## src/rtl/fft_pkg.sv

```systemverilog
// Shared FFT definitions: default geometry, bin index width and control-state encoding.
package fft_pkg;

  localparam int unsigned DEF_N_POINTS   = 64;
  localparam int unsigned DEF_DATA_WIDTH = 16;
  localparam int unsigned BIN_W          = $clog2(DEF_N_POINTS);

  typedef enum logic [1:0] {
    ST_IDLE    = 2'd0,
    ST_COLLECT = 2'd1,
    ST_DRAIN   = 2'd2
  } fft_state_e;

endpackage

```

## src/rtl/fft_mag_sq.sv

```systemverilog
// Two-stage pipelined re^2+im^2 with valid/tag passthrough; flush drops everything in flight.
module fft_mag_sq #(
  parameter int unsigned DATA_WIDTH = 16,
  parameter int unsigned TAG_W      = 6
) (
  input  logic                          clk,
  input  logic                          rst_n,
  input  logic                          flush,
  input  logic                          in_valid,
  input  logic signed [DATA_WIDTH-1:0]  in_re,
  input  logic signed [DATA_WIDTH-1:0]  in_im,
  input  logic        [TAG_W-1:0]       in_tag,
  output logic                          out_valid,
  output logic        [TAG_W-1:0]       out_tag,
  output logic        [2*DATA_WIDTH-1:0] out_mag
);

  localparam int unsigned PW = 2 * DATA_WIDTH;

  logic signed [PW-1:0] re_ext, im_ext;
  logic signed [PW-1:0] prod_re_q, prod_re_d, prod_im_q, prod_im_d;
  logic                 v1_q, v1_d, v2_q, v2_d;
  logic [TAG_W-1:0]     tag1_q, tag1_d, tag2_q, tag2_d;
  logic [PW-1:0]        mag_q, mag_d;

  // Squares are non-negative and at most 2^(PW-2), so the unsigned sum cannot wrap.
  always_comb begin
    re_ext    = PW'(in_re);
    im_ext    = PW'(in_im);
    prod_re_d = prod_re_q;
    prod_im_d = prod_im_q;
    tag1_d    = tag1_q;
    v1_d      = flush ? 1'b0 : in_valid;
    if (in_valid) begin
      prod_re_d = re_ext * re_ext;
      prod_im_d = im_ext * im_ext;
      tag1_d    = in_tag;
    end
    mag_d  = mag_q;
    tag2_d = tag2_q;
    v2_d   = flush ? 1'b0 : v1_q;
    if (v1_q) begin
      mag_d  = $unsigned(prod_re_q) + $unsigned(prod_im_q);
      tag2_d = tag1_q;
    end
  end

  always_ff @(posedge clk or negedge rst_n) begin
    if (!rst_n) begin
      prod_re_q <= '0;
      prod_im_q <= '0;
      v1_q      <= 1'b0;
      tag1_q    <= '0;
      mag_q     <= '0;
      v2_q      <= 1'b0;
      tag2_q    <= '0;
    end else begin
      prod_re_q <= prod_re_d;
      prod_im_q <= prod_im_d;
      v1_q      <= v1_d;
      tag1_q    <= tag1_d;
      mag_q     <= mag_d;
      v2_q      <= v2_d;
      tag2_q    <= tag2_d;
    end
  end

  assign out_valid = v2_q;
  assign out_tag   = tag2_q;
  assign out_mag   = mag_q;

endmodule

```

## src/rtl/fft_peak_detector.sv

```systemverilog
// Streams one FFT frame, tracks the strongest bin in the search window and reports it once per frame.
module fft_peak_detector
  import fft_pkg::*;
#(
  parameter int unsigned N_POINTS    = DEF_N_POINTS,
  parameter int unsigned DATA_WIDTH  = DEF_DATA_WIDTH,
  parameter int unsigned SEARCH_BINS = N_POINTS / 2
) (
  input  logic                          clk,
  input  logic                          rst_n,
  input  logic                          start,
  input  logic signed [DATA_WIDTH-1:0]  data_in_real,
  input  logic signed [DATA_WIDTH-1:0]  data_in_imag,
  input  logic                          data_valid,
  output logic [$clog2(N_POINTS)-1:0]   peak_bin,
  output logic [2*DATA_WIDTH-1:0]       peak_mag,
  output logic                          peak_valid,
  output logic                          busy,
  output logic                          stray
);

  localparam int unsigned CNT_W = $clog2(N_POINTS);
  localparam int unsigned MAG_W = 2 * DATA_WIDTH;

  localparam logic [1:0] S_IDLE    = 2'(ST_IDLE);
  localparam logic [1:0] S_COLLECT = 2'(ST_COLLECT);
  localparam logic [1:0] S_DRAIN   = 2'(ST_DRAIN);

  logic [1:0]       state_q, state_d;
  logic [CNT_W-1:0] cnt_q, cnt_d;
  logic             drain_q, drain_d;
  logic [CNT_W-1:0] best_bin_q, best_bin_d;
  logic [MAG_W-1:0] best_mag_q, best_mag_d;
  logic [CNT_W-1:0] peak_bin_q, peak_bin_d;
  logic [MAG_W-1:0] peak_mag_q, peak_mag_d;
  logic             peak_valid_q, peak_valid_d;
  logic             busy_q, busy_d;
  logic             stray_q, stray_d;
  logic             accept_c;

  logic             mag_valid;
  logic [CNT_W-1:0] mag_tag;
  logic [MAG_W-1:0] mag_val;

  fft_mag_sq #(
    .DATA_WIDTH (DATA_WIDTH),
    .TAG_W      (CNT_W)
  ) u_mag_sq (
    .clk       (clk),
    .rst_n     (rst_n),
    .flush     (start),
    .in_valid  (accept_c),
    .in_re     (data_in_real),
    .in_im     (data_in_imag),
    .in_tag    (cnt_q),
    .out_valid (mag_valid),
    .out_tag   (mag_tag),
    .out_mag   (mag_val)
  );

  always_comb begin
    state_d      = state_q;
    cnt_d        = cnt_q;
    drain_d      = drain_q;
    best_bin_d   = best_bin_q;
    best_mag_d   = best_mag_q;
    peak_bin_d   = peak_bin_q;
    peak_mag_d   = peak_mag_q;
    peak_valid_d = 1'b0;
    stray_d      = stray_q;
    accept_c     = 1'b0;

    case (state_q)
      S_IDLE: begin
        if (start) begin
          state_d = S_COLLECT;
          cnt_d   = '0;
        end
      end
      S_COLLECT: begin
        if (start) begin
          cnt_d = '0;
        end else if (data_valid) begin
          accept_c = 1'b1;
          cnt_d    = cnt_q + CNT_W'(1);
          if (cnt_q == CNT_W'(N_POINTS - 1)) begin
            state_d = S_DRAIN;
            drain_d = 1'b0;
          end
        end
      end
      S_DRAIN: begin
        if (start) begin
          state_d = S_COLLECT;
          cnt_d   = '0;
        end else if (drain_q) begin
          state_d = S_IDLE;
        end else begin
          drain_d = 1'b1;
        end
      end
      default: state_d = S_IDLE;
    endcase

    if (start) begin
      stray_d = 1'b0;
    end else if (state_q == S_IDLE && data_valid) begin
      stray_d = 1'b1;
    end

    // Bin 0 seeds the search; later in-window bins win only when strictly larger.
    if (mag_valid && !start) begin
      if (mag_tag == '0 || (32'(mag_tag) < SEARCH_BINS && mag_val > best_mag_q)) begin
        best_bin_d = mag_tag;
        best_mag_d = mag_val;
      end
      if (mag_tag == CNT_W'(N_POINTS - 1)) begin
        peak_bin_d   = best_bin_d;
        peak_mag_d   = best_mag_d;
        peak_valid_d = 1'b1;
      end
    end

    busy_d = (state_d != S_IDLE);
  end

  always_ff @(posedge clk or negedge rst_n) begin
    if (!rst_n) begin
      state_q      <= S_IDLE;
      cnt_q        <= '0;
      drain_q      <= 1'b0;
      best_bin_q   <= '0;
      best_mag_q   <= '0;
      peak_bin_q   <= '0;
      peak_mag_q   <= '0;
      peak_valid_q <= 1'b0;
      busy_q       <= 1'b0;
      stray_q      <= 1'b0;
    end else begin
      state_q      <= state_d;
      cnt_q        <= cnt_d;
      drain_q      <= drain_d;
      best_bin_q   <= best_bin_d;
      best_mag_q   <= best_mag_d;
      peak_bin_q   <= peak_bin_d;
      peak_mag_q   <= peak_mag_d;
      peak_valid_q <= peak_valid_d;
      busy_q       <= busy_d;
      stray_q      <= stray_d;
    end
  end

  assign peak_bin   = peak_bin_q;
  assign peak_mag   = peak_mag_q;
  assign peak_valid = peak_valid_q;
  assign busy       = busy_q;
  assign stray      = stray_q;

endmodule

```

## config.mk

```make
export PLATFORM = ihp-sg13g2
export DESIGN_NAME = fft_peak_detector
export DESIGN_NICKNAME = d
export VERILOG_FILES = /design/src/rtl/fft_pkg.sv /design/src/rtl/fft_mag_sq.sv /design/src/rtl/fft_peak_detector.sv
export SDC_FILE = /design/constraint.sdc
export NUM_CORES = 2
export LEC_CHECK = 0
export BUFFER_PORTS_ARGS = -buffer_cell sg13g2_buf_2
export CAP_MARGIN = 15
export CELL_PAD_IN_SITES_DETAIL_PLACEMENT = 0
export CELL_PAD_IN_SITES_GLOBAL_PLACEMENT = 1
export CORE_ASPECT_RATIO = 1.1
export CORE_MARGIN = 20
export CORE_UTILIZATION = 51
export CTS_CLUSTER_SIZE = 7
export DETAILED_ROUTE_END_ITERATION = 10
export GPL_TIMING_DRIVEN = 0
export PLACE_DENSITY = 0.83
export RECOVER_POWER = 25
export SKIP_CTS_REPAIR_TIMING = 1
export SLEW_MARGIN = 15
export SYNTH_ARGS = -nofsm -noshare
export SYNTH_HDL_FRONTEND = slang
export SYNTH_SLANG_ARGS = --single-unit
```

## constraint.sdc

```tcl
create_clock -name clk -period 4.65 [get_ports clk]
set_input_delay 0.93 -clock clk [delete_from_list [all_inputs] [get_ports clk]]
set_output_delay 0.93 -clock clk [all_outputs]
set_load 0.005 [all_outputs]
```

## ihp-sg13g2_excerpts/config.mk

```make
# Excerpt of ihp-sg13g2/config.mk
# A value set with ?= is a default, which the design's own settings replace.
export DONT_USE_CELLS += \
sg13g2_lgcp_1 \
sg13g2_sighold \
sg13g2_slgcp_1 \
sg13g2_dfrbp_2
export CORE_MARGIN ?= 17.5
export PLACE_DENSITY ?= 0.65
export MIN_ROUTING_LAYER    ?= Metal2
export MAX_ROUTING_LAYER    ?= Metal5
```

## ihp-sg13g2_excerpts/tech.lef

```lef
# Excerpt of ihp-sg13g2/lef/sg13g2_tech.lef
LAYER Metal1
  TYPE ROUTING ;
  DIRECTION HORIZONTAL ;
  PITCH 0.42 ;
  WIDTH 0.16 ;
END Metal1
LAYER Metal2
  TYPE ROUTING ;
  DIRECTION VERTICAL ;
  PITCH 0.48 ;
  WIDTH 0.20 ;
END Metal2
LAYER Metal3
  TYPE ROUTING ;
  DIRECTION HORIZONTAL ;
  PITCH 0.42 ;
  WIDTH 0.20 ;
END Metal3
LAYER Metal4
  TYPE ROUTING ;
  DIRECTION VERTICAL ;
  PITCH 0.48 ;
  WIDTH 0.20 ;
END Metal4
LAYER Metal5
  TYPE ROUTING ;
  DIRECTION HORIZONTAL ;
  PITCH 0.42 ;
  WIDTH 0.20 ;
END Metal5
# Excerpt of ihp-sg13g2/lef/sg13g2_stdcell.lef
SITE CoreSite
  CLASS CORE ;
  SIZE 0.48 BY 3.78 ;
END CoreSite
```

## ihp-sg13g2_excerpts/setRC.tcl

```tcl
# Excerpt of ihp-sg13g2/setRC.tcl
# kohm/um and pF/um, for estimates until the routed wires are extracted.
set_layer_rc -layer Metal2 -resistance 2.53519E-03 -capacitance 1.69121E-04
set_layer_rc -layer Metal3 -resistance 1.54329E-03 -capacitance 1.82832E-04
set_layer_rc -layer Metal4 -resistance 6.31424E-04 -capacitance 1.66454E-04
set_layer_rc -layer Metal5 -resistance 6.84051E-04 -capacitance 8.57431E-05
set_wire_rc -signal -resistance 2.07259E-03 -capacitance 1.73072E-04
set_wire_rc -clock -resistance 2.48603E-03 -capacitance 1.44812E-04
```

## ihp-sg13g2_excerpts/cells.lib

```liberty
/* Excerpt of the cell library that the flow read, with its values unchanged. It holds, for a
   selection of cell families, the type with the most instances after synthesis. Some cells of the
   worst setup path after layout are included. Some of that path's arcs have their delay table, with
   only the index points near the path's slews and loads. Where several tables fit an arc's edges,
   the slowest sets its delay; tables that set no delay on this path are left out. The other tables
   are samples, cut to their first index points. Everything else is left out. */
/* ihp-sg13g2/lib/sg13g2_stdcell_typ_1p20V_25C.lib */
library (sg13g2_stdcell_typ_1p20V_25C) {
  delay_model : table_lookup;
  capacitive_load_unit (1,pf);
  leakage_power_unit : "1pW";
  time_unit : "1ns";
  voltage_unit : "1V";
  input_threshold_pct_fall : 50;
  input_threshold_pct_rise : 50;
  nom_temperature : 25;
  nom_voltage : 1.2;
  output_threshold_pct_fall : 50;
  output_threshold_pct_rise : 50;
  slew_lower_threshold_pct_fall : 20;
  slew_lower_threshold_pct_rise : 20;
  slew_upper_threshold_pct_fall : 80;
  slew_upper_threshold_pct_rise : 80;
  operating_conditions (sg13g2_stdcell_typ_1p20V_25C) {
    process : 1;
    temperature : 25;
    voltage : 1.2;
  }
  power_lut_template (POWER_7x7ds1) {
    variable_1 : input_transition_time;
    variable_2 : total_output_net_capacitance;
  }
  lu_table_template (TIMING_DELAY_7x7ds1) {
    variable_1 : input_net_transition;
    variable_2 : total_output_net_capacitance;
  }
  cell (sg13g2_a21o_1) {
    area : 12.7008;
    pin (X) {
      direction : "output";
      function : "((A1*A2)+B1)";
      timing () {
        related_pin : "A1";
        timing_sense : positive_unate;
        timing_type : combinational;
        when : "!B1";
        cell_fall (TIMING_DELAY_7x7ds1) {
          index_1 ("0.0186, 0.0966");
          index_2 ("0.001, 0.0234");
          values ( \
            "0.0920313, 0.15567", \
            "0.121914, 0.18623" \
          );
        }
      }
    }
    pin (A1) {
      direction : "input";
      capacitance : 0.00271758;
      rise_capacitance : 0.00270998;
      fall_capacitance : 0.00272519;
    }
    pin (A2) {
      direction : "input";
      capacitance : 0.00280734;
      rise_capacitance : 0.00285139;
      fall_capacitance : 0.00276328;
    }
    pin (B1) {
      direction : "input";
      capacitance : 0.00263163;
      rise_capacitance : 0.00269596;
      fall_capacitance : 0.00256731;
    }
  }
  cell (sg13g2_a21oi_1) {
    area : 9.072;
    pin (Y) {
      direction : "output";
      function : "!((A1*A2)+B1)";
      timing () {
        related_pin : "A2";
        timing_sense : negative_unate;
        timing_type : combinational;
        cell_rise (TIMING_DELAY_7x7ds1) {
          index_1 ("0.0186, 0.0966");
          index_2 ("0.001, 0.0234");
          values ( \
            "0.0549455, 0.186451", \
            "0.0831245, 0.219637" \
          );
        }
      }
    }
    pin (A1) {
      direction : "input";
      capacitance : 0.00301392;
      rise_capacitance : 0.00298592;
      fall_capacitance : 0.00304192;
    }
    pin (A2) {
      direction : "input";
      capacitance : 0.00304949;
      rise_capacitance : 0.00309582;
      fall_capacitance : 0.00300316;
    }
    pin (B1) {
      direction : "input";
      capacitance : 0.00287829;
      rise_capacitance : 0.0029488;
      fall_capacitance : 0.00280779;
    }
  }
  cell (sg13g2_and3_1) {
    area : 12.7008;
    pin (X) {
      direction : "output";
      function : "(A*B*C)";
      timing () {
        related_pin : "A";
        timing_sense : positive_unate;
        timing_type : combinational;
        cell_rise (TIMING_DELAY_7x7ds1) {
          index_1 ("0.0186, 0.0966");
          index_2 ("0.001, 0.0234");
          values ( \
            "0.0899004, 0.165508", \
            "0.1217, 0.197818" \
          );
        }
      }
    }
    pin (A) {
      direction : "input";
      capacitance : 0.00253572;
      rise_capacitance : 0.0025286;
      fall_capacitance : 0.00254283;
    }
    pin (B) {
      direction : "input";
      capacitance : 0.00251441;
      rise_capacitance : 0.00255653;
      fall_capacitance : 0.00247229;
    }
    pin (C) {
      direction : "input";
      capacitance : 0.00252248;
      rise_capacitance : 0.00257661;
      fall_capacitance : 0.00246835;
    }
  }
  cell (sg13g2_buf_1) {
    area : 7.2576;
    cell_leakage_power : 110.317;
    pin (X) {
      direction : "output";
      function : "A";
    }
    pin (A) {
      direction : "input";
      capacitance : 0.00226339;
      rise_capacitance : 0.00229273;
      fall_capacitance : 0.00223405;
    }
  }
  cell (sg13g2_buf_4) {
    area : 14.5152;
    pin (X) {
      direction : "output";
      function : "A";
      timing () {
        related_pin : "A";
        timing_sense : positive_unate;
        timing_type : combinational;
        cell_rise (TIMING_DELAY_7x7ds1) {
          index_1 ("0.0186, 0.0966");
          index_2 ("0.001, 0.0936, 0.156");
          values ( \
            "0.0708627, 0.146472, 0.190494", \
            "0.112562, 0.189354, 0.233147" \
          );
        }
      }
    }
    pin (A) {
      direction : "input";
      capacitance : 0.00370215;
      rise_capacitance : 0.0038592;
      fall_capacitance : 0.00354511;
    }
  }
  cell (sg13g2_nand2_1) {
    area : 7.2576;
    cell_leakage_power : 81.2456;
    pin (Y) {
      direction : "output";
      function : "!(A*B)";
    }
    pin (A) {
      direction : "input";
      capacitance : 0.00288593;
      rise_capacitance : 0.00292764;
      fall_capacitance : 0.00284422;
    }
    pin (B) {
      direction : "input";
      capacitance : 0.00297812;
      rise_capacitance : 0.00309603;
      fall_capacitance : 0.0028602;
    }
  }
  cell (sg13g2_nand4_1) {
    area : 10.8864;
    pin (Y) {
      direction : "output";
      function : "!(A*B*C*D)";
      timing () {
        related_pin : "A";
        timing_sense : negative_unate;
        timing_type : combinational;
        cell_fall (TIMING_DELAY_7x7ds1) {
          index_1 ("0.0186, 0.0966");
          index_2 ("0.001, 0.0234");
          values ( \
            "0.0571422, 0.23621", \
            "0.0832838, 0.269501" \
          );
        }
      }
    }
    pin (A) {
      direction : "input";
      capacitance : 0.00287103;
      rise_capacitance : 0.00290247;
      fall_capacitance : 0.00283958;
    }
    pin (B) {
      direction : "input";
      capacitance : 0.00301034;
      rise_capacitance : 0.00310698;
      fall_capacitance : 0.00291369;
    }
    pin (C) {
      direction : "input";
      capacitance : 0.00302907;
      rise_capacitance : 0.00313842;
      fall_capacitance : 0.00291972;
    }
    pin (D) {
      direction : "input";
      capacitance : 0.00299934;
      rise_capacitance : 0.00312127;
      fall_capacitance : 0.00287742;
    }
  }
  cell (sg13g2_o21ai_1) {
    area : 9.072;
    cell_leakage_power : 126.64;
    pin (Y) {
      direction : "output";
      function : "!((A1+A2)*B1)";
      timing () {
        related_pin : "B1";
        timing_sense : negative_unate;
        timing_type : combinational;
        when : "(!A1 * A2)";
        cell_rise (TIMING_DELAY_7x7ds1) {
          index_1 ("0.174, 0.3294, 0.6408");
          index_2 ("0.001, 0.0234, 0.039");
          values ( \
            "0.0625123, 0.18345, 0.241251", \
            "0.0802571, 0.241576, 0.311932", \
            "0.103777, 0.328262, 0.421662" \
          );
        }
      }
    }
    pin (A1) {
      direction : "input";
      capacitance : 0.00337155;
      rise_capacitance : 0.00346418;
      fall_capacitance : 0.00327892;
    }
    pin (A2) {
      direction : "input";
      capacitance : 0.0033406;
      rise_capacitance : 0.00352754;
      fall_capacitance : 0.00315366;
    }
    pin (B1) {
      direction : "input";
      capacitance : 0.00320963;
      rise_capacitance : 0.00329962;
      fall_capacitance : 0.00311964;
    }
  }
  cell (sg13g2_xnor2_1) {
    area : 14.5152;
    cell_leakage_power : 194.767;
    pin (Y) {
      direction : "output";
      function : "!(A^B)";
      internal_power () {
        related_pin : "B";
        rise_power (POWER_7x7ds1) {
          index_1 ("0.0186, 0.0966, 0.174");
          index_2 ("0.001, 0.0234, 0.039");
          values ( \
            "0.00795466, 0.0079216, 0.00774113", \
            "0.00761747, 0.00777512, 0.00773681", \
            "0.00762305, 0.00778906, 0.00773407" \
          );
        }
      }
    }
    pin (A) {
      direction : "input";
      capacitance : 0.00562179;
      rise_capacitance : 0.00565498;
      fall_capacitance : 0.0055886;
    }
    pin (B) {
      direction : "input";
      capacitance : 0.00508831;
      rise_capacitance : 0.00510961;
      fall_capacitance : 0.00506701;
    }
  }
  cell (sg13g2_xor2_1) {
    area : 14.5152;
    pin (X) {
      direction : "output";
      function : "(A^B)";
      timing () {
        related_pin : "A";
        timing_sense : positive_unate;
        timing_type : combinational;
        when : "!B";
        cell_rise (TIMING_DELAY_7x7ds1) {
          index_1 ("0.0186, 0.0966, 0.174");
          index_2 ("0.001, 0.0234");
          values ( \
            "0.0718354, 0.20564", \
            "0.108702, 0.241829", \
            "0.133612, 0.266107" \
          );
        }
      }
    }
    pin (A) {
      direction : "input";
      capacitance : 0.00574527;
      rise_capacitance : 0.00581365;
      fall_capacitance : 0.00567688;
    }
    pin (B) {
      direction : "input";
      capacitance : 0.00513561;
      rise_capacitance : 0.00521677;
      fall_capacitance : 0.00505445;
    }
  }
}
```

The excerpt's cells in the synthesized netlist
Instances and area
  xnor2_1: number 680, total area 9870.3 um^2
  nand2_1: number 642, total area 4659.4 um^2
  o21ai_1: number 563, total area 5107.5 um^2
  buf_1: number 499, total area 3621.5 um^2
  a21oi_1: number 413, total area 3746.7 um^2
  xor2_1: number 257, total area 3730.4 um^2
  a21o_1: number 150, total area 1905.1 um^2
  nand4_1: number 100, total area 1088.6 um^2
  buf_4: number 72, total area 1045.1 um^2
  and3_1: number 36, total area 457.2 um^2
  types not in the excerpt (27): number 2344, total area 31105.8 um^2
  all cells: number 5756, total area 66337.8 um^2

Worst setup path after layout, arc by arc
Extracted parasitics: loads include the wires, and delays are computed at the effective capacitance, not at the whole load.
Start of the path
  path kind: in2reg
  arrival at the input port: 0.9300 ns
Arc by arc
  buf_4: timing arc A -> X, edges rise -> rise, input wire delay 0.0001 ns, input transition 0.0002 ns, load 0.0853 pF, cell delay 0.1264 ns
  buf_8: timing arc A -> X, edges rise -> rise, input wire delay 0.0029 ns, input transition 0.1000 ns, load 0.0342 pF, cell delay 0.1078 ns
  buf_8: timing arc A -> X, edges rise -> rise, input wire delay 0.0002 ns, input transition 0.0330 ns, load 0.0594 pF, cell delay 0.0853 ns
  buf_4: timing arc A -> X, edges rise -> rise, input wire delay 0.0003 ns, input transition 0.0416 ns, load 0.0440 pF, cell delay 0.1181 ns
  buf_8: timing arc A -> X, edges rise -> rise, input wire delay 0.0004 ns, input transition 0.0590 ns, load 0.0762 pF, cell delay 0.1041 ns
  buf_8: timing arc A -> X, edges rise -> rise, input wire delay 0.0007 ns, input transition 0.0508 ns, load 0.0383 pF, cell delay 0.0860 ns
  buf_8: timing arc A -> X, edges rise -> rise, input wire delay 0.0003 ns, input transition 0.0326 ns, load 0.0486 pF, cell delay 0.0808 ns
  buf_4: timing arc A -> X, edges rise -> rise, input wire delay 0.0006 ns, input transition 0.0367 ns, load 0.0343 pF, cell delay 0.1075 ns
  buf_8: timing arc A -> X, edges rise -> rise, input wire delay 0.0003 ns, input transition 0.0496 ns, load 0.0569 pF, cell delay 0.0923 ns
  nand4_1: timing arc A -> Y, edges rise -> fall, input wire delay 0.0009 ns, input transition 0.0412 ns, load 0.0209 pF, cell delay 0.2251 ns
  o21ai_1: timing arc B1 -> Y, edges fall -> rise, input wire delay 0.0007 ns, input transition 0.2642 ns, load 0.0072 pF, cell delay 0.1124 ns
  xor2_1: timing arc A -> X, edges rise -> rise, input wire delay 0.0001 ns, input transition 0.1113 ns, load 0.0212 pF, cell delay 0.2333 ns
  [... 9 more ...]
  buf_1: timing arc A -> X, edges fall -> fall, input wire delay 0.0001 ns, input transition 0.0427 ns, load 0.0049 pF, cell delay 0.0724 ns
  o21ai_1: timing arc A2 -> Y, edges fall -> rise, input wire delay 0.0000 ns, input transition 0.0254 ns, load 0.0046 pF, cell delay 0.0865 ns
  buf_2: timing arc A -> X, edges rise -> rise, input wire delay 0.0000 ns, input transition 0.0816 ns, load 0.0154 pF, cell delay 0.1086 ns
  and3_1: timing arc A -> X, edges rise -> rise, input wire delay 0.0003 ns, input transition 0.0436 ns, load 0.0048 pF, cell delay 0.1131 ns
  o21ai_1: timing arc A1 -> Y, edges rise -> fall, input wire delay 0.0000 ns, input transition 0.0384 ns, load 0.0105 pF, cell delay 0.0942 ns
  a21o_1: timing arc A1 -> X, edges fall -> fall, input wire delay 0.0002 ns, input transition 0.0786 ns, load 0.0099 pF, cell delay 0.1405 ns
  o21ai_1: timing arc A2 -> Y, edges fall -> rise, input wire delay 0.0002 ns, input transition 0.0468 ns, load 0.0172 pF, cell delay 0.1850 ns
  nand3_1: timing arc A -> Y, edges rise -> fall, input wire delay 0.0004 ns, input transition 0.1987 ns, load 0.0051 pF, cell delay 0.1210 ns
  a21oi_1: timing arc A2 -> Y, edges fall -> rise, input wire delay 0.0000 ns, input transition 0.0930 ns, load 0.0065 pF, cell delay 0.1152 ns
  o21ai_1: timing arc A1 -> Y, edges rise -> fall, input wire delay 0.0001 ns, input transition 0.0848 ns, load 0.0065 pF, cell delay 0.0941 ns
  xnor2_1: timing arc B -> Y, edges fall -> rise, input wire delay 0.0001 ns, input transition 0.0620 ns, load 0.0264 pF, cell delay 0.2169 ns
  o21ai_1: timing arc A1 -> Y, edges rise -> fall, input wire delay 0.0011 ns, input transition 0.2403 ns, load 0.0017 pF, cell delay 0.1029 ns
At the end point
  arrival time: 5.0423 ns
  data required time: 4.8010 ns
  slack: -0.2413 ns

==> results.toml <==
[status]
outcome = "complete, but fails checks"
failed_checks = "fanout limit, setup timing"

[clock_tree]
clock_sinks = 194
cts_tree = "done"
clk_latency_ns = 0.28
cts_root_buffer = "buf_16"
htreeDepth = 5
cts_inserted_buffers = 49
clk_pin_slew_worst_paths_ns = 0.02
clk_path_buf_depth = 3

[synth]
syn_avg_cell_area_sq_um = 11.53
synth_area_sq_um = 66340
synth.largest_area_cell = "xnor2_1"
synth_area_leaders = "xnor2_1 15%, dfrbpq_1 14%, o21ai_1 7.7%"
netlist.area_leader.share = 0.1488
ys.flop_type = "dfrbpq_1"
ys_ff_latch = 194
ys_types = 37
yosysWarnings = 1
ys_seq_area_frac = 0.1433
syn_inst = 5756
syn_nets = 5792

[power]
switching_power_w = 0.009414
p_seq_frac = 0.148
ir_drop_mv = 23.49
power.total_w = 0.02089
clkPwrFrac = 0.102
power_leakage_nw = 3543
power.internal_w = 0.01148
power-per-cell-area_nw_per_um2 = 260.4
sw_frac_of_total = 0.4505
combPwrFrac = 0.750

[timing]
tightest_slew_ns = 0.4899
finalSetupViolations = 7
skew_ns = 0.008110
max_freq_ghz = 0.2044
relSlewSlack = 0.8046
hold_viol = 0
worst_slack_ns = -0.2413
rsz0062_at_grt = "yes"
drv_fanout = 1
timing.final.crit_share = 1.052
period_minus_slack_ns = 4.891
slew_violations = 0

[worst_setup_path]
critPathSlowestCell = "nand4_1"
critPathRequiredTime_ns = 4.80
max_stage_delay_ns = 0.23
cp-endpoint = "u_mag_sq.prod_re_q[29]"
crit_type = "input port to register"
crit_fanout = 8
crit_arrival_ns = 5.04
startpoint_type = "input port"
worst_r2r_endpoint = "u_mag_sq.out_mag[30]"
r2r_start = "u_mag_sq.prod_re_q[2]"
reg2reg_depth = 26
cp-end-kind = "register"
rrSetupSlack_ns = 0.92
critPathLaunch = "data_in_real[8]"

[run]
max_cap_viol_count = 0

[floorplan]
tap_cells = 0
dieHeight_um = 418.3
ioPinCount = 77
initial_core_util = 0.5158
core_area_sq_um = 128600
rows = 99
die_x_um = 383.9
die_area_sq_um = 160600

[grt]
grt_pass1_wl_um = 275900
gr-total-overflow = 0
grt_use_total = 0.1450
grt_max_degree = 17
grt_pass1_vias = 39378
antenna_found_initial = 0

[layout]
layout_common_cells = "909 x buf_1, 680 x xnor2_1, 600 x nand2_1"
final_common_cell = "buf_1"
drive_above_1_share = 0.1329
final_cell_area_sq_um = 80250
area_growth_pct = 20.97
multiInputGateArea_sq_um = 50260
fin_nets = 6641
seqCellArea_sq_um = 9504
n_antenna_cell = 0
fillers = 7216

[routing]
wl_per_cell_um = 29.90
route.detailed.drc = 0
firstDrtPassIters = 5
routed_wl_um = 197500
drtAntennaViolNets = 0
vias = 43414
viasPerCell = 6.573
first_iter_violations = 3444

[placement]
gp_congestion = 0.5501
place_area_sq_um = 68970
port_buffers = 43
place_hpwl_um = 156600

[min_path]
hold_class = "register to register"
==> area by class of cell <==
cell class | count | share of cell area
multi-input cells | 4674 | 0.6263
repair buffers | 824 | 0.1186
flip-flops and latches | 194 | 0.1184
plain buffers | 700 | 0.09756
clock buffers | 49 | 0.02770
inverters | 162 | 0.01133
clock inverters | 2 | 0.0001357
==> synthesized netlist by cell type (all sizes together), types with 137 or more instances <==
cell type / n
a21oi: 418
o21ai: 563
buf: 726
nand2b: 172
xor2: 257
mux2: 176
dfrbpq: 194
a22oi: 152
a21o: 151
inv: 162
nor2: 448
nand2: 648
nand3: 137
and2: 162
xnor2: 680
==> metal layers <==
metal	global-route usage	routed length, um	part of all wire
Metal3	0.2546	89480	0.45
Metal2	0.3060	84450	0.43
Metal4	0.01657	18950	0.096
Metal5	0.007451	4603	0.023
==> worst max-delay path, delay by kind of cell <==
kind / cells / cell delay [ns]
multiplexers: 1 / 0.16
AND/OR/NAND/NOR: 5 / 0.62
buffers and inverters: 13 / 1.35
XOR/XNOR: 4 / 0.77
AO/OA/AOI/OAI: 10 / 1.19
==> metrics by stage <==
step	cells	setup TNS, ns	utilization	hold WS, ns	setup WS, ns
global placement	5799	-12.18	0.5189	0.2666	-0.8177
finish	6605	-0.7776	0.6240	0.2750	-0.2413
detailed placement	6107	-54.70	0.5363	0.2684	-2.165
global route	6605	-3.015	0.6240	0.2916	-0.3605
CTS	6158	-43.04	0.5536	0.2742	-1.885
floorplan	5756	0	-	0.2545	0.4312
==> worst min-delay path by stage <==
stage / end / start / cells past startpoint
4_1_cts: best_bin_q[5] / best_bin_q[5] / 1
3_3_place_gp: best_bin_q[5] / best_bin_q[5] / 1
6_report: best_bin_q[5] / best_bin_q[5] / 1
3_5_place_dp: best_bin_q[5] / best_bin_q[5] / 1
2_1_floorplan: best_bin_q[5] / best_bin_q[5] / 1
5_1_grt: best_bin_q[5] / best_bin_q[5] / 1
==> flip-flops by register name (all words and copies together) (netlist names) <==
| register | flops |
|---|---|
| state_q | 2 |
| best_mag_q | 32 |
| peak_valid | 1 |
| u_mag_sq.out_mag | 32 |
| u_mag_sq.out_valid | 1 |
| u_mag_sq.prod_re_q | 30 |
| u_mag_sq.v1_q | 1 |
| u_mag_sq.tag1_q | 6 |
| best_bin_q | 6 |
| cnt_q | 6 |
| u_mag_sq.prod_im_q | 30 |
| busy | 1 |
| stray | 1 |
| peak_mag | 32 |
| drain_q | 1 |
| peak_bin | 6 |
| u_mag_sq.out_tag | 6 |
==> power groups by stage <==
stage / clock network, W / logic (W) / registers, W
finish: 0.00213 / 0.0157 / 0.00309
global route: 0.00221 / 0.0171 / 0.00313
CTS: 0.00214 / 0.0129 / 0.00309
detailed placement: 0 / 0.0128 / 0.00311
global placement: 0 / 0.0126 / 0.00311
floorplan: 0 / 0.00981 / 0.00307
==> kinds of logic (layout without fill, tap and decap cells) <==
group                  after synthesis  in the layout  share of synthesized area
AND/OR/NAND/NOR                   2181           2181                     0.2813
AO/OA/AOI/OAI                     1380           1380                     0.2094
XOR/XNOR                           937            937                     0.2050
buffers and inverters              888           1737                     0.1129
flip-flops                         194            194                     0.1433
multiplexers                       176            176                    0.04814
Power figures use the tool's default switching activity.
